This design was run with modified .lib files in place of the original ASAP7 PDK's. Gate delays, capacitances and power were changed (see the excerpt below), so these are not the results of the original ASAP7. The PDK's .lef, .gds and wire RC files are unchanged.

### src/rtl/cpu_pkg.sv
// Shared CPU definitions: opcode encodings, writeback FSM states and reset constants.
package cpu_pkg;

  localparam logic [5:0] OP_JMR   = 6'b000000;
  localparam logic [5:0] OP_CAR   = 6'b000011;
  localparam logic [5:0] OP_INC   = 6'b001000;
  localparam logic [5:0] OP_DEC   = 6'b001001;
  localparam logic [5:0] OP_ADD   = 6'b010001;
  localparam logic [5:0] OP_POP   = 6'b011011;
  localparam logic [5:0] OP_STORE = 6'b011100;
  localparam logic [5:0] OP_MULT  = 6'b100001;
  localparam logic [5:0] OP_JMD   = 6'b100011;
  localparam logic [5:0] OP_CALL  = 6'b100100;
  localparam logic [5:0] OP_RTN   = 6'b100110;
  localparam logic [5:0] OP_SEC   = 6'b101101;

  localparam logic [7:0]  STATUS_RST = 8'h00;
  localparam logic [11:0] SP_RST     = 12'h000;

  typedef enum logic {
    IDLE  = 1'b0,
    WB_HI = 1'b1
  } wb_state_e;

endpackage

### src/rtl/wb_opclass.sv
// Combinational opcode classifier for the writeback stage.
module wb_opclass
  import cpu_pkg::*;
(
  input  logic [5:0] opcode_i,
  output logic       is_write_o,
  output logic       is_mult_o,
  output logic       is_pcload_o,
  output logic       is_stack_o
);

  always_comb begin
    is_write_o  = opcode_i inside {6'b000001, [6'b000110:6'b001110], [6'b010001:6'b010100],
                                   6'b011001, 6'b011010, 6'b011011,
                                   [6'b011101:6'b100000], 6'b100010};
    is_mult_o   = (opcode_i == OP_MULT);
    is_pcload_o = opcode_i inside {OP_JMR, OP_JMD, OP_CAR, OP_CALL, OP_RTN};
    // POP is the only register-writing op that also moves the stack pointer.
    is_stack_o  = opcode_i inside {OP_CAR, OP_CALL, OP_RTN, OP_POP};
  end

endmodule

### src/rtl/exec_writeback.sv
// Writeback stage after the ALU: register-file writes, two-cycle MULT writeback,
// PC loads, status and stack registers. Optional forwarding port under WB_FORWARD_EN.
module exec_writeback
  import cpu_pkg::*;
#(
  parameter int DW  = 16,
  parameter int AW  = 3,
  parameter int SPW = 12
) (
  input  logic           clk,
  input  logic           reset,
  input  logic           ex_valid,
  output logic           ex_ready,
  input  logic [5:0]     encoded_opcode,
  input  logic [AW-1:0]  dest_addr,
  input  logic [DW-1:0]  aluout1,
  input  logic [DW-1:0]  aluout2,
  input  logic [7:0]     statusregout,
  input  logic [SPW-1:0] decremented_stack_reg,
  output logic           rf_we,
  output logic [AW-1:0]  rf_waddr,
  output logic [DW-1:0]  rf_wdata,
  output logic [7:0]     statusreg,
  output logic [SPW-1:0] stack_reg,
  output logic           pc_load,
  output logic [SPW-1:0] pc_value,
`ifdef WB_FORWARD_EN
  output logic           fwd_valid,
  output logic [AW-1:0]  fwd_addr,
  output logic [DW-1:0]  fwd_data,
`endif
  output wb_state_e      dbg_state
);

  // Handshake: a result transfers on a cycle where ex_valid and ex_ready are both
  // high; the upstream stage holds its op unchanged while ex_ready is low.

  logic is_write, is_mult, is_pcload, is_stack;
  logic accept;

  wb_state_e      state_q;
  logic           ex_ready_q;
  logic           rf_we_q;
  logic [AW-1:0]  rf_waddr_q;
  logic [DW-1:0]  rf_wdata_q;
  logic [7:0]     statusreg_q;
  logic [SPW-1:0] stack_reg_q;
  logic           pc_load_q;
  logic [SPW-1:0] pc_value_q;
  logic [AW-1:0]  hi_addr_q, hi_addr_d;
  logic [DW-1:0]  hi_data_q;

  wb_opclass u_opclass (
    .opcode_i    (encoded_opcode),
    .is_write_o  (is_write),
    .is_mult_o   (is_mult),
    .is_pcload_o (is_pcload),
    .is_stack_o  (is_stack)
  );

  assign accept    = ex_valid & ex_ready_q;
  assign hi_addr_d = dest_addr + AW'(1);

  always_ff @(posedge clk) begin
    if (reset) begin
      state_q     <= IDLE;
      ex_ready_q  <= 1'b1;
      rf_we_q     <= 1'b0;
      rf_waddr_q  <= '0;
      rf_wdata_q  <= '0;
      statusreg_q <= STATUS_RST;
      stack_reg_q <= SPW'(SP_RST);
      pc_load_q   <= 1'b0;
      pc_value_q  <= '0;
      hi_addr_q   <= '0;
      hi_data_q   <= '0;
    end else begin
      rf_we_q   <= 1'b0;
      pc_load_q <= 1'b0;
      case (state_q)
        IDLE: begin
          if (accept) begin
            statusreg_q <= statusregout;
            if (is_stack) stack_reg_q <= decremented_stack_reg;
            if (is_pcload) begin
              pc_load_q  <= 1'b1;
              pc_value_q <= aluout1[SPW-1:0];
            end
            if (is_write || is_mult) begin
              rf_we_q    <= 1'b1;
              rf_waddr_q <= dest_addr;
              rf_wdata_q <= aluout1;
            end
            if (is_mult) begin
              hi_addr_q  <= hi_addr_d;
              hi_data_q  <= aluout2;
              state_q    <= WB_HI;
              ex_ready_q <= 1'b0;
            end
          end else begin
            // Reopens the input one cycle after the MULT high-half write.
            ex_ready_q <= 1'b1;
          end
        end
        WB_HI: begin
          rf_we_q    <= 1'b1;
          rf_waddr_q <= hi_addr_q;
          rf_wdata_q <= hi_data_q;
          state_q    <= IDLE;
        end
        default: state_q <= IDLE;
      endcase
    end
  end

  assign ex_ready  = ex_ready_q;
  assign rf_we     = rf_we_q;
  assign rf_waddr  = rf_waddr_q;
  assign rf_wdata  = rf_wdata_q;
  assign statusreg = statusreg_q;
  assign stack_reg = stack_reg_q;
  assign pc_load   = pc_load_q;
  assign pc_value  = pc_value_q;
  assign dbg_state = state_q;

`ifdef WB_FORWARD_EN
  assign fwd_valid = rf_we_q;
  assign fwd_addr  = rf_waddr_q;
  assign fwd_data  = rf_wdata_q;
`endif

endmodule

### config.mk
export PLATFORM = asap7
export DESIGN_NAME = exec_writeback
export DESIGN_NICKNAME = d
export VERILOG_FILES = /design/src/rtl/cpu_pkg.sv /design/src/rtl/wb_opclass.sv /design/src/rtl/exec_writeback.sv
export SDC_FILE = /design/constraint.sdc
export NUM_CORES = 1
export LEC_CHECK = 0
export BC_NLDM_LIB_FILES = /design/modified/asap7sc7p5t_AO_RVT_FF_nldm_211120.lib /design/modified/asap7sc7p5t_INVBUF_RVT_FF_nldm_220122.lib /design/modified/asap7sc7p5t_OA_RVT_FF_nldm_211120.lib /design/modified/asap7sc7p5t_SIMPLE_RVT_FF_nldm_211120.lib /design/modified/asap7sc7p5t_SEQ_RVT_FF_nldm_220123.lib
export BUFFER_PORTS_ARGS = -buffer_cell BUFx2_ASAP7_75t_R
export CORE_MARGIN = 1
export CORE_UTILIZATION = 53
export CORNER = BC
export DETAILED_ROUTE_END_ITERATION = 7
export PLACE_DENSITY_LB_ADDON = 0.08
export SYNTH_ARGS = -nofsm -noshare
export SYNTH_HDL_FRONTEND = slang
export SYNTH_SLANG_ARGS = --single-unit
### constraint.sdc
# times in ps, capacitances in fF
create_clock -name clk -period 190 [get_ports clk]
set_input_delay 19 -clock clk [delete_from_list [all_inputs] [get_ports clk]]
set_output_delay 19 -clock clk [all_outputs]
set_load 0.5 [all_outputs]
### asap7_excerpts/config.mk
# Excerpt of asap7/config.mk
# The design's config.mk overrides what is set with ?=.
export DONT_USE_CELLS          = *x1p*_ASAP7* *xp*_ASAP7*
export DONT_USE_CELLS          += SDF* ICG*
export IO_PLACER_H             ?= M4
export IO_PLACER_V             ?= M5
export MIN_ROUTING_LAYER       ?= M2
export MIN_CLK_ROUTING_LAYER   ?= M4
export MAX_ROUTING_LAYER       ?= M7
### asap7_excerpts/tech.lef
# Excerpt of asap7/lef/asap7_tech_1x_201209.lef
LAYER M2
  TYPE ROUTING ;
  DIRECTION HORIZONTAL ;
  WIDTH 0.018 ;
  PITCH 0.045 0.036 ;
END M2
LAYER M3
  TYPE ROUTING ;
  DIRECTION VERTICAL ;
  PITCH 0.036 ;
  WIDTH 0.018 ;
END M3
LAYER M4
  TYPE ROUTING ;
  DIRECTION HORIZONTAL ;
  PITCH 0.048 ;
  WIDTH 0.024 ;
END M4
LAYER M5
  TYPE ROUTING ;
  DIRECTION VERTICAL ;
  PITCH 0.048 ;
  WIDTH 0.024 ;
END M5
LAYER M6
  TYPE ROUTING ;
  DIRECTION HORIZONTAL ;
  PITCH 0.064 ;
  WIDTH 0.032 ;
END M6
LAYER M7
  TYPE ROUTING ;
  DIRECTION VERTICAL ;
  PITCH 0.064 ;
  WIDTH 0.032 ;
  TYPE ROUTING ;
  DIRECTION VERTICAL ;
END M7
# Excerpt of asap7/lef/asap7sc7p5t_28_R_1x_220121a.lef
SITE asap7sc7p5t
  CLASS CORE ;
  SIZE 0.054 BY 0.270 ;
END asap7sc7p5t
### asap7_excerpts/setRC.tcl
# Excerpt of asap7/setRC.tcl
# Resistance in kohm and capacitance in fF, per um of wire. Final timing uses extracted values instead.
set_layer_rc -layer M2 -resistance 4.62311E-02 -capacitance 1.84542E-01
set_layer_rc -layer M3 -resistance 3.63251E-02 -capacitance 1.53955E-01
set_layer_rc -layer M4 -resistance 2.03083E-02 -capacitance 1.89434E-01
set_layer_rc -layer M5 -resistance 1.93005E-02 -capacitance 1.71593E-01
set_layer_rc -layer M6 -resistance 1.18619E-02 -capacitance 1.76146E-01
set_layer_rc -layer M7 -resistance 1.25311E-02 -capacitance 1.47030E-01
set_wire_rc -signal -resistance 3.23151E-02 -capacitance 1.73323E-01
set_wire_rc -clock -resistance 5.13971E-02 -capacitance 1.44549E-01
### asap7_excerpts/modified/cells.lib
/* Modified .lib (not the original ASAP7 values) */
/* Excerpt of the modified library that the flow read. Cells: for some kinds of gate, the type with
   the most total area after synthesis. Some cells of the worst setup path after synthesis are
   included. Delay tables are given for some arcs of that path, cut to the rows and columns near its
   slews and loads. Of an arc's conditions, only those that set its delay on the path are kept. The
   other tables are samples, cut to their first index points. Units and nominal conditions, the same
   in each file, are given once. Everything else is left out. */
/* /design/modified/asap7sc7p5t_AO_RVT_FF_nldm_211120.lib (modified) */
library (asap7sc7p5t_AO_RVT_FF_nldm_211120) {
  delay_model : table_lookup;
  capacitive_load_unit (1,ff);
  leakage_power_unit : "1pW";
  time_unit : "1ps";
  voltage_unit : "1V";
  nom_voltage : 0.77;
  lu_table_template (delay_template_7x7_x1) {
    variable_1 : input_net_transition;
    variable_2 : total_output_net_capacitance;
  }
  cell (AO21x1_ASAP7_75t_R) {
    area : 0.08748;
    pin (Y) {
      direction : output;
      function : "(A1 * A2) + (B)";
      max_capacitance : 46.08;
      timing () {
        related_pin : "B";
        timing_sense : positive_unate;
        timing_type : combinational;
        when : "(!A1 * A2)";
        cell_fall (delay_template_7x7_x1) {
          index_1 ("10, 20");
          index_2 ("0.72, 1.44");
          values ( \
            "13.3636, 15.1769", \
            "15.0971, 16.9284" \
          );
        }
      }
    }
    pin (A1) {
      direction : input;
      capacitance : 0.545607;
    }
    pin (A2) {
      direction : input;
      capacitance : 0.558072;
    }
    pin (B) {
      direction : input;
      capacitance : 0.558327;
    }
  }
  cell (AOI221x1_ASAP7_75t_R) {
    area : 0.20412;
    leakage_power () {
      value : 52.0216;
    }
    pin (Y) {
      direction : output;
      function : "(!A1 * !B1 * !C) + (!A1 * !B2 * !C) + (!A2 * !B1 * !C) + (!A2 * !B2 * !C)";
      max_capacitance : 46.08;
    }
    pin (A1) {
      direction : input;
      capacitance : 0.858583;
    }
    pin (A2) {
      direction : input;
      capacitance : 0.818144;
    }
    pin (B1) {
      direction : input;
      capacitance : 0.860691;
    }
    pin (B2) {
      direction : input;
      capacitance : 0.824734;
    }
    pin (C) {
      direction : input;
      capacitance : 0.83894;
    }
  }
}
/* /design/modified/asap7sc7p5t_INVBUF_RVT_FF_nldm_220122.lib (modified) */
library (asap7sc7p5t_INVBUF_RVT_FF_nldm_211120) {
  lu_table_template (delay_template_7x7_x1) {
    variable_1 : input_net_transition;
    variable_2 : total_output_net_capacitance;
  }
  cell (BUFx2_ASAP7_75t_R) {
    area : 0.0729;
    leakage_power () {
      value : 133.947;
    }
    pin (Y) {
      direction : output;
      function : "A";
      max_capacitance : 92.16;
    }
    pin (A) {
      direction : input;
      capacitance : 0.490486;
    }
  }
  cell (BUFx3_ASAP7_75t_R) {
    area : 0.08748;
    pin (Y) {
      direction : output;
      function : "A";
      max_capacitance : 92.16;
      timing () {
        related_pin : "A";
        timing_sense : positive_unate;
        timing_type : combinational;
        cell_fall (delay_template_7x7_x1) {
          index_1 ("5, 10");
          index_2 ("2.88, 5.76");
          values ( \
            "16.9564, 20.2976", \
            "18.943, 22.2758" \
          );
        }
      }
    }
    pin (A) {
      direction : input;
      capacitance : 0.589486;
    }
  }
  cell (INVx1_ASAP7_75t_R) {
    area : 0.04374;
    leakage_power () {
      value : 40.7702;
    }
    pin (Y) {
      direction : output;
      function : "!A";
      max_capacitance : 46.08;
    }
    pin (A) {
      direction : input;
      capacitance : 0.772599;
    }
  }
  cell (INVx2_ASAP7_75t_R) {
    area : 0.05832;
    pin (Y) {
      direction : output;
      function : "!A";
      max_capacitance : 92.16;
      timing () {
        related_pin : "A";
        timing_sense : negative_unate;
        timing_type : combinational;
        cell_fall (delay_template_7x7_x1) {
          index_1 ("10, 20");
          index_2 ("1.44, 2.88, 5.76");
          values ( \
            "4.52701, 6.23721, 9.03685", \
            "5.69255, 7.97498, 11.4623" \
          );
        }
      }
    }
    pin (A) {
      direction : input;
      capacitance : 1.49211;
    }
  }
}
/* /design/modified/asap7sc7p5t_OA_RVT_FF_nldm_211120.lib (modified) */
library (asap7sc7p5t_OA_RVT_FF_nldm_211120) {
  lu_table_template (delay_template_7x7_x1) {
    variable_1 : input_net_transition;
    variable_2 : total_output_net_capacitance;
  }
  power_lut_template (power_template_7x7_x1) {
    variable_1 : input_transition_time;
    variable_2 : total_output_net_capacitance;
  }
  cell (OA211x2_ASAP7_75t_R) {
    area : 0.11664;
    leakage_power () {
      value : 158.213;
    }
    pin (Y) {
      direction : output;
      function : "(A1 * B * C) + (A2 * B * C)";
      max_capacitance : 92.16;
      timing () {
        related_pin : "B";
        timing_sense : positive_unate;
        timing_type : combinational;
        when : "(A1 * !A2 * C)";
        cell_rise (delay_template_7x7_x1) {
          index_1 ("5, 10");
          index_2 ("1.44, 2.88, 5.76");
          values ( \
            "22.7832, 26.0593, 31.5047", \
            "23.9454, 27.2203, 32.6682" \
          );
        }
      }
      internal_power () {
        related_pin : "C";
        when : "(!A1 * A2 * B)";
        rise_power (power_template_7x7_x1) {
          index_1 ("5, 10, 20");
          index_2 ("1.44, 2.88");
          values ( \
            "0.241871, 0.248194", \
            "0.239628, 0.245737", \
            "0.236844, 0.242005" \
          );
        }
      }
    }
    pin (A1) {
      direction : input;
      capacitance : 0.627753;
    }
    pin (A2) {
      direction : input;
      capacitance : 0.661686;
    }
    pin (B) {
      direction : input;
      capacitance : 0.50694;
    }
    pin (C) {
      direction : input;
      capacitance : 0.518823;
    }
  }
}
/* /design/modified/asap7sc7p5t_SIMPLE_RVT_FF_nldm_211120.lib (modified) */
library (asap7sc7p5t_SIMPLE_RVT_FF_nldm_250407) {
  lu_table_template (delay_template_7x7) {
    variable_1 : input_net_transition;
    variable_2 : total_output_net_capacitance;
  }
  power_lut_template (power_template_7x7) {
    variable_1 : input_transition_time;
    variable_2 : total_output_net_capacitance;
  }
  cell (AND2x2_ASAP7_75t_R) {
    area : 0.08748;
    cell_leakage_power : 103.27;
    leakage_power () {
      value : 103.27;
    }
    pin (Y) {
      direction : output;
      function : "(A * B)";
      max_capacitance : 92.16;
      timing () {
        related_pin : "A";
        timing_sense : positive_unate;
        timing_type : combinational;
        cell_rise (delay_template_7x7) {
          index_1 ("5, 10, 20");
          index_2 ("1.44, 2.88, 5.76");
          values ( \
            "11.7278, 13.736, 17.2001", \
            "12.5106, 14.5169, 17.9764", \
            "13.9077, 15.9246, 19.3943" \
          );
        }
      }
    }
    pin (A) {
      direction : input;
      capacitance : 0.52594;
    }
    pin (B) {
      direction : input;
      capacitance : 0.53662;
    }
  }
  cell (NAND2x1_ASAP7_75t_R) {
    area : 0.08748;
    cell_leakage_power : 58.4182;
    leakage_power () {
      value : 58.4182;
    }
    pin (Y) {
      direction : output;
      function : "(!A) + (!B)";
      max_capacitance : 46.08;
      timing () {
        related_pin : "B";
        timing_sense : negative_unate;
        timing_type : combinational;
        cell_rise (delay_template_7x7) {
          index_1 ("10, 20, 40");
          index_2 ("0.72, 1.44, 2.88");
          values ( \
            "5.77486, 7.33813, 10.2787", \
            "7.43419, 9.5016, 12.776", \
            "9.86398, 12.5726, 16.8712" \
          );
        }
      }
      internal_power () {
        related_pin : "B";
        rise_power (power_template_7x7) {
          index_1 ("5, 10");
          index_2 ("0.72, 1.44");
          values ( \
            "0.279711, 0.305815", \
            "0.255113, 0.277761" \
          );
        }
      }
    }
    pin (A) {
      direction : input;
      capacitance : 0.852394;
    }
    pin (B) {
      direction : input;
      capacitance : 0.853634;
    }
  }
  cell (NOR2x1_ASAP7_75t_R) {
    area : 0.08748;
    cell_leakage_power : 34.8634;
    leakage_power () {
      value : 34.8634;
    }
    pin (Y) {
      direction : output;
      function : "(!A * !B)";
      max_capacitance : 46.08;
      timing () {
        related_pin : "A";
        timing_sense : negative_unate;
        timing_type : combinational;
        cell_rise (delay_template_7x7) {
          index_1 ("5, 10, 20");
          index_2 ("0.72, 1.44, 2.88");
          values ( \
            "7.89409, 10.0919, 14.3906", \
            "9.31204, 11.58, 15.9002", \
            "11.1388, 13.8429, 18.6433" \
          );
        }
      }
    }
    pin (A) {
      direction : input;
      capacitance : 0.980496;
    }
    pin (B) {
      direction : input;
      capacitance : 0.993771;
    }
  }
  cell (OR2x2_ASAP7_75t_R) {
    area : 0.08748;
    cell_leakage_power : 82.2352;
    leakage_power () {
      value : 82.2352;
    }
    pin (Y) {
      direction : output;
      function : "(A) + (B)";
      max_capacitance : 92.16;
    }
    pin (A) {
      direction : input;
      capacitance : 0.493742;
    }
    pin (B) {
      direction : input;
      capacitance : 0.491956;
    }
  }
  cell (OR3x1_ASAP7_75t_R) {
    area : 0.08748;
    pin (Y) {
      direction : output;
      function : "(A) + (B) + (C)";
      max_capacitance : 46.08;
      timing () {
        related_pin : "B";
        timing_sense : positive_unate;
        timing_type : combinational;
        cell_fall (delay_template_7x7) {
          index_1 ("10, 20");
          index_2 ("0.72, 1.44");
          values ( \
            "15.6116, 17.5811", \
            "17.3056, 19.2735" \
          );
        }
      }
    }
    pin (A) {
      direction : input;
      capacitance : 0.562178;
    }
    pin (B) {
      direction : input;
      capacitance : 0.527341;
    }
    pin (C) {
      direction : input;
      capacitance : 0.55579;
    }
  }
  cell (XOR2x2_ASAP7_75t_R) {
    area : 0.16038;
    cell_leakage_power : 214.499;
    leakage_power () {
      value : 214.499;
    }
    pin (Y) {
      direction : output;
      function : "(A * !B) + (!A * B)";
      max_capacitance : 92.16;
      timing () {
        related_pin : "A";
        timing_sense : non_unate;
        timing_type : combinational;
        cell_rise (delay_template_7x7) {
          index_1 ("5, 10");
          index_2 ("1.44, 2.88, 5.76");
          values ( \
            "27.2262, 30.2733, 35.4604", \
            "28.9557, 32.0076, 37.1937" \
          );
        }
      }
    }
    pin (A) {
      direction : input;
      capacitance : 0.906202;
    }
    pin (B) {
      direction : input;
      capacitance : 0.984383;
    }
  }
}
/* /design/modified/asap7sc7p5t_SEQ_RVT_FF_nldm_220123.lib (modified) */
library (asap7sc7p5t_SEQ_RVT_FF_nldm_220123) {
  lu_table_template (delay_template_7x7) {
    variable_1 : input_net_transition;
    variable_2 : total_output_net_capacitance;
  }
  power_lut_template (passive_power_template_7x1) {
    variable_1 : input_transition_time;
  }
  cell (DFFHQNx1_ASAP7_75t_R) {
    area : 0.2916;
    leakage_power () {
      value : 122.065;
    }
    pin (QN) {
      direction : output;
      function : "IQN";
      max_capacitance : 46.08;
      timing () {
        related_pin : "CLK";
        timing_sense : non_unate;
        timing_type : rising_edge;
        cell_rise (delay_template_7x7) {
          index_1 ("5, 10, 20");
          index_2 ("1.44, 2.88");
          values ( \
            "25.2186, 28.9224", \
            "26.2611, 29.9691", \
            "28.033, 31.7361" \
          );
        }
      }
    }
    pin (CLK) {
      direction : input;
      capacitance : 0.459369;
      internal_power () {
        when : "(!D * !QN)";
        fall_power (passive_power_template_7x1) {
          index_1 ("5, 10");
          values ( \
            "0.919722, 0.912298" \
          );
        }
      }
    }
    pin (D) {
      direction : input;
      capacitance : 0.546788;
    }
    ff (IQN,IQNN) {
      clocked_on : "CLK";
      next_state : "!D";
    }
  }
}
(results with the modified .lib)
# --- Use of the excerpt's cells after synthesis ---
synth_cell_usage:
  columns: ["cell", "n", "total_area_um2"]
  rows:
  - ["DFFHQNx1", 74, 21.578]
  - ["NAND2x1", 71, 6.211]
  - ["OA211x2", 53, 6.182]
  - ["AOI221x1", 19, 3.878]
  - ["INVx1", 66, 2.887]
  - ["AND2x2", 18, 1.575]
  - ["BUFx2", 15, 1.094]
  - ["AO21x1", 11, 0.962]
  - ["BUFx3", 7, 0.612]
  - ["OR2x2", 4, 0.350]
  - ["OR3x1", 4, 0.350]
  - ["XOR2x2", 2, 0.321]
  - ["NOR2x1", 2, 0.175]
  - ["INVx2", 1, 0.058]
  - ["other types (12)", 37, 4.534]
  - ["total", 384, 50.768]

# --- Cell delays on the worst setup path before layout ---
# Ideal clock, no wire load.
synth_launch:
  path_type: "register to register"
  launch_clk_at_ps: 0.0
synth_arcs:
  columns: ["cell", "arc", "edges", "input_transition_ps", "output_load_fF", "cell_delay_ps", "out_arrival_ps"]
  rows:
  - ["DFFHQNx1", "CLK -> QN", "rise -> rise", 0.0, 2.47, 26.8, 26.8]
  - ["INVx2", "A -> Y", "rise -> fall", 16.0, 5.50, 10.2, 37.0]
  - ["OR3x1", "B -> Y", "fall -> fall", 13.4, 0.93, 16.8, 53.8]
  - ["BUFx4f", "A -> Y", "fall -> fall", 7.4, 7.01, 20.5, 74.2]
  - ["AO21x1", "B -> Y", "fall -> fall", 14.8, 0.59, 13.9, 88.1]
  - ["BUFx3", "A -> Y", "fall -> fall", 5.6, 5.47, 20.2, 108.3]
  - ["BUFx6f", "A -> Y", "fall -> fall", 15.1, 8.15, 21.8, 130.1]
  - ["NAND2x1", "B -> Y", "fall -> rise", 12.9, 0.51, 5.8, 135.8]
  - ["OA211x2", "B -> Y", "rise -> rise", 7.2, 0.55, 21.3, 157.1]
synth_path_end:
  arrival_ps: 157.1
  required_time_ps: 179.6
  slack_ps: 22.5

(results with the modified .lib)
==> run summary <==
Status - finished, final reports clean
Finished Layout Cells - 628
Routability cong. - 0.544
Buffer levels on the longest clock path - 2
Cell accounting for the most synthesized area - DFFHQNx1
Layout net count - 617
Post-synthesis register bit count - 74
Crit Path Category - register to register
Final Cycle Share - 86.7%
Mapped Cells - 384
Util after Layout - 71.5%
WL M3 - 480 um
Iteration-0 DRC Markers - 96
Hold Path Class - input port to register
Max Cap Viol - 0
Pre-Repair DR Iteration Count - 3
Clock root buffer - BUFx2
PortBufs - 118
Number of global-route vias before repair - 3,947
CP endpoint - hi_data_q[6]
Slew margin rel. - 66.2%
First-pass GRT wire length - 1730 um
Io pins - 119
Worst skew pair latency - 55 ps
Clk sinks - 74
Cell Area, Synth - 50.8 um2
Crit path time final - 165 ps
Yosys warns - 1
H-tree depth - 3
Mean Syn Cell Area - 0.132 um2
CTS tree - done
Reg2reg path depth - 6
Reg-to-reg startpoint - dbg_state
Placed Instances - 555
Placeable core area - 91.9 um2
Diodes inserted - 0
Synth top area share - 42.5%
Clk pwr share - 25.9%
Distinct cell type count after synthesis - 26
Grt ovf - 0
Post-cts sizing count - 0
Setup-failing EPs final - 0
DRT antenna net count - 0
Seq/Total Area, Yosys - 42.5%
Setup_tns - 0 ps
CP endpoint kind - register
Power, Total - 1.37 mW
Pre-CTS WS - 9.98 ps
Max Clk Rate - 6070 MHz
WP data required - 236 ps
Async SR Flop Fraction - 0%
Internal power - 1.08 mW
Worst Path Arrival - 211 ps
Synth area leaders - DFFHQNx1 (43%), NAND2x1 (12%), OA211x2 (12%)
Synthesis-to-layout area growth - 29.3%
Setup Fix Bufs, Post-CTS - 0
Worst R2R End - hi_data_q[6]
Routed WL - 1060 um
WL M2 - 395 um
Logic pwr share - 16.3%
R2R Setup Slk - 25 ps
Avg WL per Cell - 1.68 um
# hold bufs at CTS - 56
RSZ-0062 raised after global routing - no
Main flop type after synthesis - DFFHQNx1
Vias/cell - 6.29
Worst Path Max Fanout - 26
Switching Power - 0.291 mW
Dpl hpwl - 757 um
Share of power burned in registers - 57.8%
PwrDens - 20,900 nW/um2
Switching share of total power - 21.3%
Cell area after layout - 65.7 um2
Synthesized Nets - 448
Post-synth top cells - DFFHQNx1 (74), NAND2x1 (71), INVx1 (66)
Drt drc - 0
DIE WIDTH - 11.8 um
Leakage - 46.0 nW
Num CTS Buffers - 9
Worst slew pin tran - 108 ps
Largest net degree at the start of global routing - 48
CP startpoint - dbg_state
Count leader, synth - DFFHQNx1
Worst hold slack - 5.84 ps
Initial Util - 55.3%
Post-DP Area - 60.0 um2
DIE AREA - 139 um2
Final WS setup - 25.2 ps
CP Launch Type - register
Height of the die - 11.8 um
Clock slew seen by the registers of the worst setup and hold paths - 32 ps
Share of post-route cells with drive strength above 1 - 54.3%
Via count - 3,948
Maximum VDD drop - 7380 uV
Cell Rows - 35
GRT Overall Usage - 9.53%
Final Hold Fails - 0
Max-slew violation count - 0
M4 WL - 113 um
Final Skew - 5.04 ps
[metal layers]
layer  vias to the layer above  part of all wire (%)  GRT usage, %
M1                        1619                     -             -
M2                        2022                    37          20.1
M3                         236                    45          18.1
M4                          71                    11          4.68
M5                           0                   6.3          4.12
M6                           0                     0             0
M7                           -                     0             0
[power by group through the flow]
stage,clock (mW),combinational (mW),sequential [mW]
finish,0.355,0.223,0.792
CTS,0.356,0.222,0.792
global placement,0,0.194,0.821
detailed placement,0,0.196,0.821
floorplan,0,0.131,0.819
global route,0.376,0.234,0.794
[worst min path at each step]
stage | cells past startpoint | end | start
2_1_floorplan | 2 | rf_wdata[14] | aluout1[14]
3_3_place_gp | 1 | rf_wdata[14] | rf_wdata[14]
3_5_place_dp | 1 | rf_wdata[14] | rf_wdata[14]
4_1_cts | 4 | rf_waddr[1] | dest_addr[1]
5_1_grt | 3 | hi_data_q[7] | aluout2[7]
6_report | 3 | statusreg[3] | statusregout[3]
[cells in the final DEF (no fill, tap or decap)]
cell type and instances:
INVx2 5, NOR2x1 2, OR5x1 1, OA211x2 53, AO21x1 11, BUFx24 1, BUFx6f 6, XOR2x2 2
AOI221x1 19, INVx1 66, AO32x1 2, OA21x2 19, OR4x1 2, OR2x2 4, OA31x2 1, BUFx2 186
OR3x1 4, NAND2x1 71, OA22x2 1, XNOR2x2 1, AND2x2 18, AO221x1 2, OAI22x1 1, DFFHQNx1 74
BUFx3 6
[logic make-up (layout without fill, tap and decap cells)]
logic type / count (synthesis) / after routing / share of synthesized area [%]
xor gates and xnor gates: 3 / 3 / 0.948
buffers and inverters: 96 / 270 / 11.3
and+or+nand+nor: 102 / 102 / 17.7
AOI/OAI and AO/OA: 109 / 109 / 27.6
DFF: 74 / 74 / 42.5
[worst max-delay path, stage by stage, from the launching register on]
cell	delay [ps]
DFFHQNx1	31
INVx2	11
OR4x1	22
OR5x1	29
BUFx6f	27
NAND2x1	9
OA211x2	22
[final cells by class]
type	count	area [um2]
clock buffer	12	1.24
multi-input combinational	214	23.5
timing repair buffer	187	14.2
fill	488	26.2
sequential	74	21.6
clock inverter	4	0.233
tap	70	2.04
inverter	67	2.95
Note: power is estimated with default switching activity, not from simulation.
